## src/rtl/arbitro_escritura_reg_4b.sv

```systemverilog
// Round-robin write-port arbiter/sequencer for a W-bit parallel register.
// Define ARB_FIXED_PRIO_EN for fixed lowest-index priority instead of round-robin.
module arbitro_escritura_reg_4b #(
    parameter int N_REQ = 4,
    parameter int W     = 4
) (
    input  logic                       clk,
    input  logic                       rst,
    input  logic [N_REQ-1:0]           req,
    input  logic [N_REQ*W-1:0]         req_d,
    output logic [N_REQ-1:0]           gnt,
    output logic [N_REQ-1:0]           ack,
    output logic                       reg_en,
    output logic [W-1:0]               reg_d,
    output logic [$clog2(N_REQ)-1:0]   owner,
    output logic                       busy
);

    localparam int PW = $clog2(N_REQ);

    typedef enum logic [1:0] {
        S_IDLE,
        S_GRANT,
        S_WRITE,
        S_ACK
    } state_t;

    state_t            state_q, state_d;
    logic [PW-1:0]     win_q, win_d;
    logic [N_REQ-1:0]  gnt_q, gnt_d;
    logic [N_REQ-1:0]  ack_q, ack_d;
    logic              reg_en_q, reg_en_d;
    logic [W-1:0]      reg_d_q, reg_d_d;
    logic [PW-1:0]     owner_q, owner_d;
    logic              busy_q, busy_d;
`ifndef ARB_FIXED_PRIO_EN
    logic [PW-1:0]     ptr_q, ptr_d;
`endif

    logic              found;
    logic [PW-1:0]     sel;
    int                start;
    int                idx;

    function automatic logic [N_REQ-1:0] onehot(input logic [PW-1:0] i);
        return N_REQ'(1) << i;
    endfunction

`ifndef ARB_FIXED_PRIO_EN
    function automatic logic [PW-1:0] next_ptr(input logic [PW-1:0] i);
        int n;
        n = int'(i) + 1;
        if (n >= N_REQ) n = 0;
        return PW'(n);
    endfunction
`endif

    // Winner search: first set request at or after the start index, wrapping at N_REQ-1.
    always_comb begin
        found = 1'b0;
        sel   = '0;
        idx   = 0;
`ifdef ARB_FIXED_PRIO_EN
        start = 0;
`else
        start = int'(ptr_q);
`endif
        for (int k = 0; k < N_REQ; k++) begin
            idx = start + k;
            if (idx >= N_REQ) idx = idx - N_REQ;
            if (!found && req[idx]) begin
                found = 1'b1;
                sel   = PW'(idx);
            end
        end
    end

    always_comb begin
        state_d  = state_q;
        win_d    = win_q;
        gnt_d    = gnt_q;
        ack_d    = '0;
        reg_en_d = 1'b0;
        reg_d_d  = reg_d_q;
        owner_d  = owner_q;
`ifndef ARB_FIXED_PRIO_EN
        ptr_d    = ptr_q;
`endif
        case (state_q)
            S_IDLE: begin
                if (found) begin
                    win_d   = sel;
                    gnt_d   = onehot(sel);
                    state_d = S_GRANT;
                end
            end
            S_GRANT: begin
                // Data is captured straight into the output register; it is then frozen.
                if (req[win_q]) begin
                    reg_d_d  = req_d[int'(win_q)*W +: W];
                    reg_en_d = 1'b1;
                    state_d  = S_WRITE;
                end else begin
                    gnt_d   = '0;
                    state_d = S_IDLE;
                end
            end
            S_WRITE: begin
                ack_d   = gnt_q;
                state_d = S_ACK;
            end
            S_ACK: begin
                owner_d = win_q;
`ifndef ARB_FIXED_PRIO_EN
                ptr_d   = next_ptr(win_q);
`endif
                gnt_d   = '0;
                state_d = S_IDLE;
            end
            default: begin
                gnt_d   = '0;
                state_d = S_IDLE;
            end
        endcase
        busy_d = (state_d != S_IDLE);
    end

    always_ff @(posedge clk or negedge rst) begin
        if (!rst) begin
            state_q  <= S_IDLE;
            win_q    <= '0;
            gnt_q    <= '0;
            ack_q    <= '0;
            reg_en_q <= 1'b0;
            reg_d_q  <= '0;
            owner_q  <= '0;
            busy_q   <= 1'b0;
`ifndef ARB_FIXED_PRIO_EN
            ptr_q    <= '0;
`endif
        end else begin
            state_q  <= state_d;
            win_q    <= win_d;
            gnt_q    <= gnt_d;
            ack_q    <= ack_d;
            reg_en_q <= reg_en_d;
            reg_d_q  <= reg_d_d;
            owner_q  <= owner_d;
            busy_q   <= busy_d;
`ifndef ARB_FIXED_PRIO_EN
            ptr_q    <= ptr_d;
`endif
        end
    end

    assign gnt    = gnt_q;
    assign ack    = ack_q;
    assign reg_en = reg_en_q;
    assign reg_d  = reg_d_q;
    assign owner  = owner_q;
    assign busy   = busy_q;

endmodule

```

## config.mk

```make
export PLATFORM = ihp-sg13g2
export DESIGN_NAME = arbitro_escritura_reg_4b
export DESIGN_NICKNAME = d
export VERILOG_FILES = /design/src/rtl/arbitro_escritura_reg_4b.sv
export SDC_FILE = /design/constraint.sdc
export NUM_CORES = 1
export LEC_CHECK = 0
export BUFFER_PORTS_ARGS = -buffer_cell sg13g2_buf_2
export CAP_MARGIN = 20
export CORE_MARGIN = 25
export CORE_UTILIZATION = 51
export CTS_BUF_LIST = sg13g2_buf_16
export CTS_CLUSTER_DIAMETER = 120
export DETAILED_ROUTE_END_ITERATION = 10
export PLACE_DENSITY = 0.89
export SLEW_MARGIN = 10
export SYNTH_ARGS = -nofsm -noshare
export SYNTH_HDL_FRONTEND = slang
export SYNTH_SLANG_ARGS = --single-unit
```

## constraint.sdc

```tcl
create_clock -name clk -period 1.2 [get_ports clk]
set_input_delay 0.18 -clock clk [delete_from_list [all_inputs] [get_ports clk]]
set_output_delay 0.18 -clock clk [all_outputs]
set_load 0.02 [all_outputs]
```

==> metrics.md, run 1 <==
| Metric | Value |
|---|---|
| Routed Wire Length | `4.23 mm` |
| Worst Setup Slack, final | `0.137 ns` |
| Filler instances | `167` |
| Crit path capture type | `flop` |
| Synth Instances | `101` |
| Global-route wire length before repair | `6.66 mm` |
| Clock period minus final worst setup slack | `1.06 ns` |
| Post-CTS Setup Bufs | `0` |
| Core box area | `3770 µm²` |
| Final ANT Viol Nets | `0` |
| N_taps | `0` |
| CTS Buf Count | `5` |
| Worst-margin pin slew | `0.243 ns` |
| GPL Wtd Cong | `0.517` |
| GR Util All Layers | `4.95%` |
| Net Count, Synth | `123` |
| CTS Hold Bufs | `0` |
| Slew Limit Fails | `0` |
| Top cells by area, synth | `dfrbpq_1 53%, mux4_1 7.5%, mux2_1 6.3%` |
| CTS clk-pin slew, worst paths | `0.02 ns` |
| Area growth, synth to finish | `27.5%` |
| Vias in the first global route | `953` |
| Root Driver | `buf_16` |
| Metal3 WL | `1.58 mm` |
| Wirelength per Cell | `28.6 µm` |
| CTS resizes | `0` |
| Metal4 WL | `99 µm` |
| Hold slack | `0.276 ns` |
| Worst path arrival time | `1.06 ns` |
| DR vias | `920` |
| Flip-flop and latch area | `1080 µm²` |
| Setup Total Neg Slack | `0 ns` |
| CP Data Required Time | `1.20 ns` |
| Max-Slew Margin vs Limit | `90.3%` |
| Final hold viol count | `0` |
| WS Path Type | `flop to flop` |
| Synth warnings | `1` |
| DRC violations left | `0` |
| CTS tree | `built` |
| Boundary Pins | `38` |
| Die Height | `113 µm` |
| Critical path's slowest cell | `dfrbpq_1` |
| Worst min-delay path class | `input port to async pin` |
| Yosys top cell by area | `dfrbpq_1` |
| FP Rows | `16` |
| Mapped Area | `2020 µm²` |
| CP startpoint kind | `flop` |
| Cell variety after synth | `24` |
| Top cell type's share of synthesized area | `53.4%` |
| CP top delay family | `simple AND/OR/NAND/NOR gates` |
| Vias/cell | `6.22` |
| Fmax achieved | `0.941 GHz` |
| Max Buffers Root-to-Sink | `2` |
| Synth Register Bits | `22` |
| GRT overflow | `0` |
| Initial DRT Pass Iterations | `4` |
| Largest net degree at the start of global routing | `9` |
| Syn avg cell area | `20.0 µm²` |
| Worst-path cell chain | `nor2_1, nand2_1, or3_1, o21ai_1` |
| Detail Placement HPWL | `3.54 mm` |
| Max-fanout violation count | `0` |
| Pwr dens | `1310 nW/µm²` |
| Finish-stage setup viols | `0` |
| Finished Core Util | `68.2%` |
| H-tree depth | `2` |
| DP Worst Slack | `0.163 ns` |
| Crit-path max FO | `7` |
| Max incr delay on CP | `0.22 ns` |
| Iter 0 DRT Violations | `64` |
| Starting Density | `53.5%` |
| RSZ-0062 raised after global routing | `false` |
| Crit path buf inv count | `0` |
| Routed length on Metal2 | `2.54 mm` |
| Share of cells above drive strength 1 | `29.7%` |
| Power Total | `3.37 mW` |
| Status | `completed` |
| Leak pwr | `97.3 nW` |
| IO buf count | `37` |
| Max-cap violation count | `0` |
| Initial antenna violation count | `0` |
| Worst-skew pair later-pin latency | `0.13 ns` |
| Seq/Total Area, Yosys | `53.4%` |
| Multi-input gate area | `842 µm²` |
| Final nets | `170` |
| Die area | `12800 µm²` |
| Clk_skew | `0.000782 ns` |
| VDD IR max | `6.30 mV` |
| ANT cells | `0` |
| Die X | `113 µm` |
| Final critical-path share of the clock period | `88.5%` |
| Clock sinks | `22` |
==> area by class of cell <==
cell class	instances	share of cell area (%)
clock buffers	5	8.81
inverters	7	1.48
repair buffers	43	14.7
multi-input cells	69	32.7
flip-flops and latches	22	41.9
clock inverters	2	0.423
==> kinds of logic (layout without fill, tap and decap cells) <==
family | after synthesis | in the layout | synth area share, %
AOI/OAI and AO/OA | 18 | 18 | 8.27
muxes | 11 | 11 | 13.8
buffers and inverters | 10 | 57 | 4.94
and+or+nand+nor | 39 | 39 | 18.9
xor gates and xnor gates | 1 | 1 | 0.719
DFF | 22 | 22 | 53.4
==> path summary, 6_finish.rpt <==
path	startpoint	to	slack, ns	cells after the start
hold / removal	rst	ack[0]	0.28	1
min in group clk	gnt[0]	ack[0]	0.28	1
hold reg to reg	gnt[0]	ack[0]	0.28	1
setup reg to reg	state_q[0]	gnt[3]	0.14	4
max in group asynchronous	rst	win_q[1]	0.62	2
setup / recovery	state_q[0]	gnt[3]	0.14	4
==> registers in the layout, summed over array words and instances (netlist names) <==
signal and cells:
win_q 2, busy 1, reg_en 1, state_q 2
gnt 4, ack 4, owner 2, ptr_q 2
reg_d 4
==> cell usage in the layout (no fill, tap or decap), types with 2 or more instances in the layout <==
cell type,instances
a21oi_1,5
and2_1,5
buf_1,6
buf_16,5
buf_2,37
dfrbpq_1,22
inv_1,9
mux2_1,7
mux4_1,4
nand2_1,8
nand2b_1,2
nand3_1,3
nand3b_1,6
nor2_1,3
nor2b_1,2
o21ai_1,12
or2_1,4
or3_1,2
==> stage by stage <==
stage / instances / area [µm²]
final: 148 / 2570
after global routing: 148 / 2570
after detailed placement: 141 / 2340
after CTS: 148 / 2570
after floorplan: 101 / 2020
after global placement: 141 / 2340
==> metal layers <==
layer   part of all wire [%]  track usage, %
Metal3                    37            6.64
Metal2                    60            14.1
Metal5                 0.071               0
Metal4                   2.3               0
==> power breakdown <==
| group | switching [mW] | internal [mW] | total, mW |
|---|---|---|---|
| logic | 0.512 | 0.499 | 1.01 |
| registers | 0.134 | 1.40 | 1.53 |
| clock network | 0.220 | 0.611 | 0.831 |
| total | 0.866 | 2.51 | 3.37 |
==> Yosys cell counts (all sizes together) <==
cell type and number:
dfrbpq 22, and3 1, or2 5, nand3b 6
nand2 8, mux2 7, buf 3, nor2 3
mux4 4, nor3 1, a21oi 5, or4 1
nor2b 2, inv 7, or3 2, a21o 1
and2 5, nand2b 2, o21ai 12, xnor2 1
nand3 3
(Power assumes the default switching activity.)
==> inputs of run 2 (changes only) <==
--- a/config.mk
+++ b/config.mk
@@ -7,12 +7,12 @@
 export LEC_CHECK = 0
 export BUFFER_PORTS_ARGS = -buffer_cell sg13g2_buf_2
 export CAP_MARGIN = 20
-export CORE_MARGIN = 25
-export CORE_UTILIZATION = 51
+export CORE_MARGIN = 22
+export CORE_UTILIZATION = 46
 export CTS_BUF_LIST = sg13g2_buf_16
 export CTS_CLUSTER_DIAMETER = 120
 export DETAILED_ROUTE_END_ITERATION = 10
-export PLACE_DENSITY = 0.89
+export PLACE_DENSITY = 0.85
 export SLEW_MARGIN = 10
 export SYNTH_ARGS = -nofsm -noshare
 export SYNTH_HDL_FRONTEND = slang
==> constraint.sdc (replaced) <==
create_clock -name clk -period 0.94 [get_ports clk]
set_input_delay 0.141 -clock clk [delete_from_list [all_inputs] [get_ports clk]]
set_output_delay 0.141 -clock clk [all_outputs]
set_load 0.02 [all_outputs]
==> run 2 against run 1 <==
Non-clock buffer count increased by 3. Clock power increased by 28%. Via count decreased by 6.1%. Flip-flop and latch count unchanged.
==> metrics.md, run 2 (synthesized netlist as in run 1, its figures left out) <==
| Metric | Value |
|---|---|
| Clock period minus final worst setup slack | `0.895 ns (was 1.06 ns)` |
| Final critical-path share of the clock period | `95.2% (was 88.5%)` |
| Finish-stage setup viols | `0 (unchanged)` |
| Comb power frac | `30.8% (was 30.0%)` |
| Fin area | `2630 µm² (was 2570 µm²)` |
| Commonest cells after routing, fill and taps aside | `37 x buf_2, 21 x dfrbpq_1, 12 x o21ai_1, 9 x inv_1, 8 x nand2_1 (was 37 x buf_2, 22 x dfrbpq_1, 12 x o21ai_1, 9 x inv_1, 8 x nand2_1)` |
| Worst min-delay path class | `input port to async pin (unchanged)` |
| Metal4 WL | `72 µm (was 99 µm)` |
| Initial antenna violation count | `0 (unchanged)` |
| VDD IR max | `9.16 mV (was 6.30 mV)` |
| H-tree depth | `2 (unchanged)` |
| Area growth, synth to finish | `30.5% (was 27.5%)` |
| Root Driver | `buf_16 (unchanged)` |
| Flip-flop and latch area | `1080 µm² (about the same)` |
| Filler instances | `222 (was 167)` |
| CP Data Required Time | `0.96 ns (was 1.20 ns)` |
| CP startpoint kind | `flop (unchanged)` |
| Fmax achieved | `1.12 GHz (was 0.941 GHz)` |
| CTS clk-pin slew, worst paths | `0.02 ns (about the same)` |
| Worst-skew pair later-pin latency | `0.13 ns (about the same)` |
| Iter 0 DRT Violations | `53 (was 64)` |
| Final nets | `173 (was 170)` |
| Max-fanout violation count | `0 (unchanged)` |
| Boundary Pins | `38 (unchanged)` |
| WS Path Type | `flop to flop (unchanged)` |
| Largest net degree at the start of global routing | `9 (unchanged)` |
| Vias in the first global route | `922 (was 953)` |
| Crit path capture type | `flop (unchanged)` |
| CTS Hold Bufs | `0 (unchanged)` |
| Die area | `12200 µm² (was 12800 µm²)` |
| IO buf count | `37 (unchanged)` |
| Multi-input gate area | `846 µm² (was 842 µm²)` |
| Routed length on Metal2 | `2.43 mm (was 2.54 mm)` |
| ANT cells | `0 (unchanged)` |
| Starting Density | `47.8% (was 53.5%)` |
| Sequential Power Share | `44.8% (was 45.4%)` |
| N_taps | `0 (unchanged)` |
| Sw Pwr | `1.09 mW (was 0.866 mW)` |
| Worst-margin pin slew | `0.208 ns (was 0.243 ns)` |
| Max-cap violation count | `0 (unchanged)` |
| Final ANT Viol Nets | `0 (unchanged)` |
| Max-Slew Margin vs Limit | `91.7% (was 90.3%)` |
| Wirelength per Cell | `26.3 µm (was 28.6 µm)` |
| Leak pwr | `119 nW (was 97.3 nW)` |
| Int Power | `3.28 mW (was 2.51 mW)` |
| DR vias | `864 (was 920)` |
| Post-Place Cells | `143 (was 141)` |
| Detail Placement HPWL | `3.15 mm (was 3.54 mm)` |
| Crit-path max FO | `7 (unchanged)` |
| Share of cells above drive strength 1 | `31.8% (was 29.7%)` |
| Core box area | `4230 µm² (was 3770 µm²)` |
| GR Util All Layers | `4.91% (was 4.95%)` |
| Status | `completed (unchanged)` |
| Worst path arrival time | `0.91 ns (was 1.06 ns)` |
| Clock power share | `24.4% (was 24.6%)` |
| CTS Buf Count | `5 (unchanged)` |
| Vias/cell | `5.72 (was 6.22)` |
| DRC violations left | `0 (unchanged)` |
| Post-route insts no fill | `151 (was 148)` |
| Die Height | `110 µm (was 113 µm)` |
| Clk_skew | `0.00185 ns (was 0.000782 ns)` |
| Pwr dens | `1660 nW/µm² (was 1310 nW/µm²)` |
| Clock sinks | `22 (unchanged)` |
| Final hold viol count | `0 (unchanged)` |
| Finished Core Util | `62.3% (was 68.2%)` |
| Die X | `110 µm (was 113 µm)` |
| GRT overflow | `0 (unchanged)` |
| Post-DP Area | `2370 µm² (was 2340 µm²)` |
| Max Buffers Root-to-Sink | `2 (unchanged)` |
| GPL Wtd Cong | `0.526 (was 0.517)` |
| FP Rows | `17 (was 16)` |
| Net Sw Frac | `25.0% (was 25.7%)` |
| Commonest non-fill, non-tap cell in the layout | `buf_2 (unchanged)` |
| Routed Wire Length | `3.97 mm (was 4.23 mm)` |
| Global-route wire length before repair | `6.39 mm (was 6.66 mm)` |
| RSZ-0062 raised after global routing | `false (unchanged)` |
| Slew Limit Fails | `0 (unchanged)` |
| Initial DRT Pass Iterations | `4 (unchanged)` |
| CTS tree | `built (unchanged)` |
| Metal3 WL | `1.46 mm (was 1.58 mm)` |
==> run 2: final timing paths <==
path / startpoint / to / slack [ns] / cells after the start
max: win_q[1] / reg_d[0] / 0.05 / 5
min: rst / state_q[0] / 0.23 / 1
max reg2reg: win_q[1] / reg_d[0] / 0.05 / 5
min reg2reg: gnt[1] / ack[1] / 0.28 / 1
max in group asynchronous: rst / gnt[0] / 0.44 / 2
min in group clk: gnt[1] / ack[1] / 0.28 / 1
==> run 2: final cells by class <==
class	instances	area share [%]
clock buffer	5	8.61
clock inverter	2	0.413
inverter	7	1.45
multi-input combinational	69	32.1
sequential	22	41.0
timing repair buffer	46	16.5
==> run 2: what timing repair did <==
item | 4_1_cts | 5_1_grt
gates resized for setup | 0 | 1
setup buffers | 1 | 0
hold endpoints to repair | 0 | 0
pin swaps | 1 | 0
setup endpoints to repair | 4 | 2
==> run 2: power groups by stage <==
stage / sequential (mW) / clock (mW) / combinational [mW]
after floorplan: 2.06 / 0 / 0.821
after global placement: 1.95 / 0 / 1.26
after detailed placement: 1.96 / 0 / 1.29
after CTS: 1.95 / 1.08 / 1.35
after global routing: 2.00 / 1.12 / 1.48
final: 1.96 / 1.06 / 1.35
==> run 2: metal layers <==
layer	share of wire (%)	track usage, %	vias up
Metal5	0	0	-
Metal4	1.8	0	0
Metal1	-	-	478
Metal3	37	6.67	16
Metal2	61	14.0	370
==> run 2: through the flow <==
stage               hold WS [ns]  TNS (ns)  worst slack (ns)  power, mW
finish                     0.227         0            0.0450       4.37
floorplan                  0.238   -0.0624           -0.0156       2.88
detailed placement         0.277   -0.0828           -0.0224       3.25
global placement           0.275         0            0.0132       3.22
global route               0.230         0          0.000500       4.59
CTS                        0.219         0            0.0438       4.38
==> run 2: worst max-delay path: stages (launching register included) <==
cell and delay [ns]:
dfrbpq_2 0.19, mux2_1 0.14, o21ai_1 0.07, nor3_2 0.12, buf_8 0.11, mux2_1 0.15
==> inputs of run 3 (changes only) <==
--- a/config.mk
+++ b/config.mk
@@ -5,14 +5,15 @@
 export SDC_FILE = /design/constraint.sdc
 export NUM_CORES = 1
 export LEC_CHECK = 0
+export ABC_AREA = 1
 export BUFFER_PORTS_ARGS = -buffer_cell sg13g2_buf_2
 export CAP_MARGIN = 20
 export CORE_MARGIN = 22
-export CORE_UTILIZATION = 46
+export CORE_UTILIZATION = 48
 export CTS_BUF_LIST = sg13g2_buf_16
 export CTS_CLUSTER_DIAMETER = 120
 export DETAILED_ROUTE_END_ITERATION = 10
-export PLACE_DENSITY = 0.85
+export PLACE_DENSITY = 0.86
 export SLEW_MARGIN = 10
 export SYNTH_ARGS = -nofsm -noshare
 export SYNTH_HDL_FRONTEND = slang
==> run 3 against run 2 <==
The flow now finishes with violations (negative setup slack). Total power is 19% higher. Register-to-register slack worse by 0.21 ns. Critical path depth grew 3.
==> metrics.md, run 3 <==
| Metric | Value |
|---|---|
| Status | `finished with violations (was completed)` |
| Failing checks | `negative setup slack` |
| Share of cells above drive strength 1 | `36.8% (was 31.8%)` |
| CTS Buf Count | `5 (unchanged)` |
| Largest net degree at the start of global routing | `9 (unchanged)` |
| Worst Setup Slack, final | `-0.167 ns (was 0.0450 ns)` |
| Die X | `114 µm (was 110 µm)` |
| Worst-skew pair later-pin latency | `0.13 ns (about the same)` |
| CTS tree | `built (unchanged)` |
| Post-route insts no fill | `239 (was 151)` |
| Boundary Pins | `38 (unchanged)` |
| Core box area | `4770 µm² (was 4230 µm²)` |
| Post-DP Area | `2820 µm² (was 2370 µm²)` |
| Yosys top cell by area | `dfrbpq_1 (unchanged)` |
| Initial antenna violation count | `0 (unchanged)` |
| VDD IR max | `22.2 mV (was 9.16 mV)` |
| Syn avg cell area | `14.1 µm² (was 20.0 µm²)` |
| Detail Placement HPWL | `3.92 mm (was 3.15 mm)` |
| Die Height | `114 µm (was 110 µm)` |
| Max Buffers Root-to-Sink | `2 (unchanged)` |
| Final critical-path share of the clock period | `118% (was 95.2%)` |
| DP Worst Slack | `-0.235 ns (was -0.0224 ns)` |
| GRT overflow | `0 (unchanged)` |
| FP Rows | `18 (was 17)` |
| Synth Register Bits | `22 (unchanged)` |
| Finish-stage setup viols | `6 (was 0)` |
| Root Driver | `buf_16 (unchanged)` |
| Top cells by area, synth | `dfrbpq_1 46%, nand2_1 15%, nor2_1 6.4% (was dfrbpq_1 53%, mux4_1 7.5%, mux2_1 6.3%)` |
| Iter 0 DRT Violations | `74 (was 53)` |
| Crit path capture type | `flop (unchanged)` |
| Initial DRT Pass Iterations | `4 (unchanged)` |
| IO buf count | `37 (unchanged)` |
| Final ANT Viol Nets | `0 (unchanged)` |
| Starting Density | `49.6% (was 47.8%)` |
| DR vias | `1246 (was 864)` |
| Post-Place Cells | `226 (was 143)` |
| Mapped Area | `2370 µm² (was 2020 µm²)` |
| Global-route wire length before repair | `7.93 mm (was 6.39 mm)` |
| Final nets | `260 (was 173)` |
| Net Count, Synth | `190 (was 123)` |
| Seq/Total Area, Yosys | `45.6% (was 53.4%)` |
| H-tree depth | `2 (unchanged)` |
| Worst path arrival time | `1.12 ns (was 0.91 ns)` |
| Worst-margin pin slew | `0.274 ns (was 0.208 ns)` |
| Vias in the first global route | `1294 (was 922)` |
| Synth warnings | `1 (unchanged)` |
| Cell variety after synth | `24 (unchanged)` |
| WS Path Type | `flop to flop (unchanged)` |
| Area growth, synth to finish | `36.7% (was 30.5%)` |
| Primary FF master, synth | `dfrbpq_1 (unchanged)` |
| Max-Slew Margin vs Limit | `89.1% (was 91.7%)` |
| RSZ-0062 raised after global routing | `true (was false)` |
| Fin area | `3230 µm² (was 2630 µm²)` |
| CTS clk-pin slew, worst paths | `0.02 ns (about the same)` |
| N_taps | `0 (unchanged)` |
| Max-fanout violation count | `0 (unchanged)` |
| Max-cap violation count | `0 (unchanged)` |
| Clk_skew | `0.00128 ns (was 0.00185 ns)` |
| Pwr dens | `1610 nW/µm² (was 1660 nW/µm²)` |
| GPL Wtd Cong | `0.491 (was 0.526)` |
| CP Data Required Time | `0.96 ns (about the same)` |
| Routed Wire Length | `5.16 mm (was 3.97 mm)` |
| GR Util All Layers | `5.58% (was 4.91%)` |
| ANT cells | `0 (unchanged)` |
| Crit-path max FO | `6 (was 7)` |
| Final hold viol count | `0 (unchanged)` |
| Clock period minus final worst setup slack | `1.11 ns (was 0.895 ns)` |
| Leak pwr | `120 nW (was 119 nW)` |
| Power Total | `5.21 mW (was 4.37 mW)` |
| Setup Total Neg Slack | `-0.838 ns (was 0 ns)` |
| Commonest non-fill, non-tap cell in the layout | `buf_2 (unchanged)` |
| Post-synth top cells | `49 x nand2_1, 22 x dfrbpq_1, 21 x nor2_1 (was 22 x dfrbpq_1, 12 x o21ai_1, 8 x nand2_1)` |
| Die area | `13000 µm² (was 12200 µm²)` |
| Commonest cells after routing, fill and taps aside | `42 x buf_2, 36 x nand2_1, 22 x buf_1, 19 x dfrbpq_1 (was 37 x buf_2, 21 x dfrbpq_1, 12 x o21ai_1, 9 x inv_1, 8 x nand2_1)` |
| Vias/cell | `5.21 (was 5.72)` |
| Wirelength per Cell | `21.6 µm (was 26.3 µm)` |
| Most frequent cell after synthesis | `nand2_1 (was dfrbpq_1)` |
| CP startpoint kind | `flop (unchanged)` |
| Top cell type's share of synthesized area | `45.6% (was 53.4%)` |
| Slew Limit Fails | `0 (unchanged)` |
| DRC violations left | `0 (unchanged)` |
| Worst min-delay path class | `input port to async pin (unchanged)` |
| Clock sinks | `22 (unchanged)` |
| Fmax achieved | `0.904 GHz (was 1.12 GHz)` |
| Synth Instances | `168 (was 101)` |
## run 3: report_power, final
part | switching, mW | total [mW] | internal (mW)
Clock | 0.288 | 1.07 | 0.783
Combinational | 1.22 | 2.18 | 0.962
Sequential | 0.166 | 1.95 | 1.79
## run 3: worst paths after layout
path,slack [ns],depth (start not counted),startpoint,end
worst max-delay path,-0.17,8,win_q[1],gnt[1]
worst max register to register,-0.17,8,win_q[1],gnt[1]
worst min-delay path,0.25,1,rst,ack[3]
max in group asynchronous,0.48,2,rst,reg_en
min in group clk,0.28,1,gnt[1],ack[1]
worst min register to register,0.28,1,gnt[1],ack[1]
## run 3: cell type report
type,count,area (µm²)
Sequential cell,22,1080
Inverter,17,107
Timing Repair Buffer,68,635
Clock inverter,3,16.3
Clock buffer,5,227
Fill cell,245,1530
Multi-Input combinational cell,124,1160
## run 3: logic make-up (layout without fill, tap and decap cells)
| logic type | Yosys count | in the layout | share of synthesized area [%] |
|---|---|---|---|
| buffers and inverters | 22 | 93 | 8.74 |
| multiplexers | 4 | 4 | 3.07 |
| flip-flops | 22 | 22 | 45.6 |
| XOR/XNOR | 3 | 3 | 1.84 |
| AO/OA/AOI/OAI | 24 | 24 | 9.59 |
| AND/OR/NAND/NOR | 93 | 93 | 31.2 |
## run 3: what timing repair did
item,CTS,global route
setup buffers,2,3
pin swaps,5,6
endpoints found under the setup margin,10,10
hold buffers,0,0
gates resized for setup,13,17
## run 3: metal layers
metal	GRT usage (%)	routed length (µm)	up-vias
Metal1	-	-	692
Metal4	0.267	147	0
Metal5	0	0	-
Metal3	7.33	1880	21
Metal2	15.9	3130	533
## run 3: worst max-delay path: stages (launching register included)
cell and delay (ns):
dfrbpq_2 0.22, inv_4 0.04, nand2_2 0.03, nand3_1 0.08
nand3_1 0.09, nand3_1 0.26, nor3_2 0.15, nand2_1 0.07
nand2_1 0.03
## run 3: per-stage QoR
| step | hold slack [ns] | utilization (%) |
|---|---|---|
| after CTS | 0.242 | 65.8 |
| final | 0.251 | 67.8 |
| after global placement | 0.272 | 59.1 |
| after detailed placement | 0.275 | 59.1 |
| after global routing | 0.247 | 67.8 |
| after floorplan | 0.238 | - |
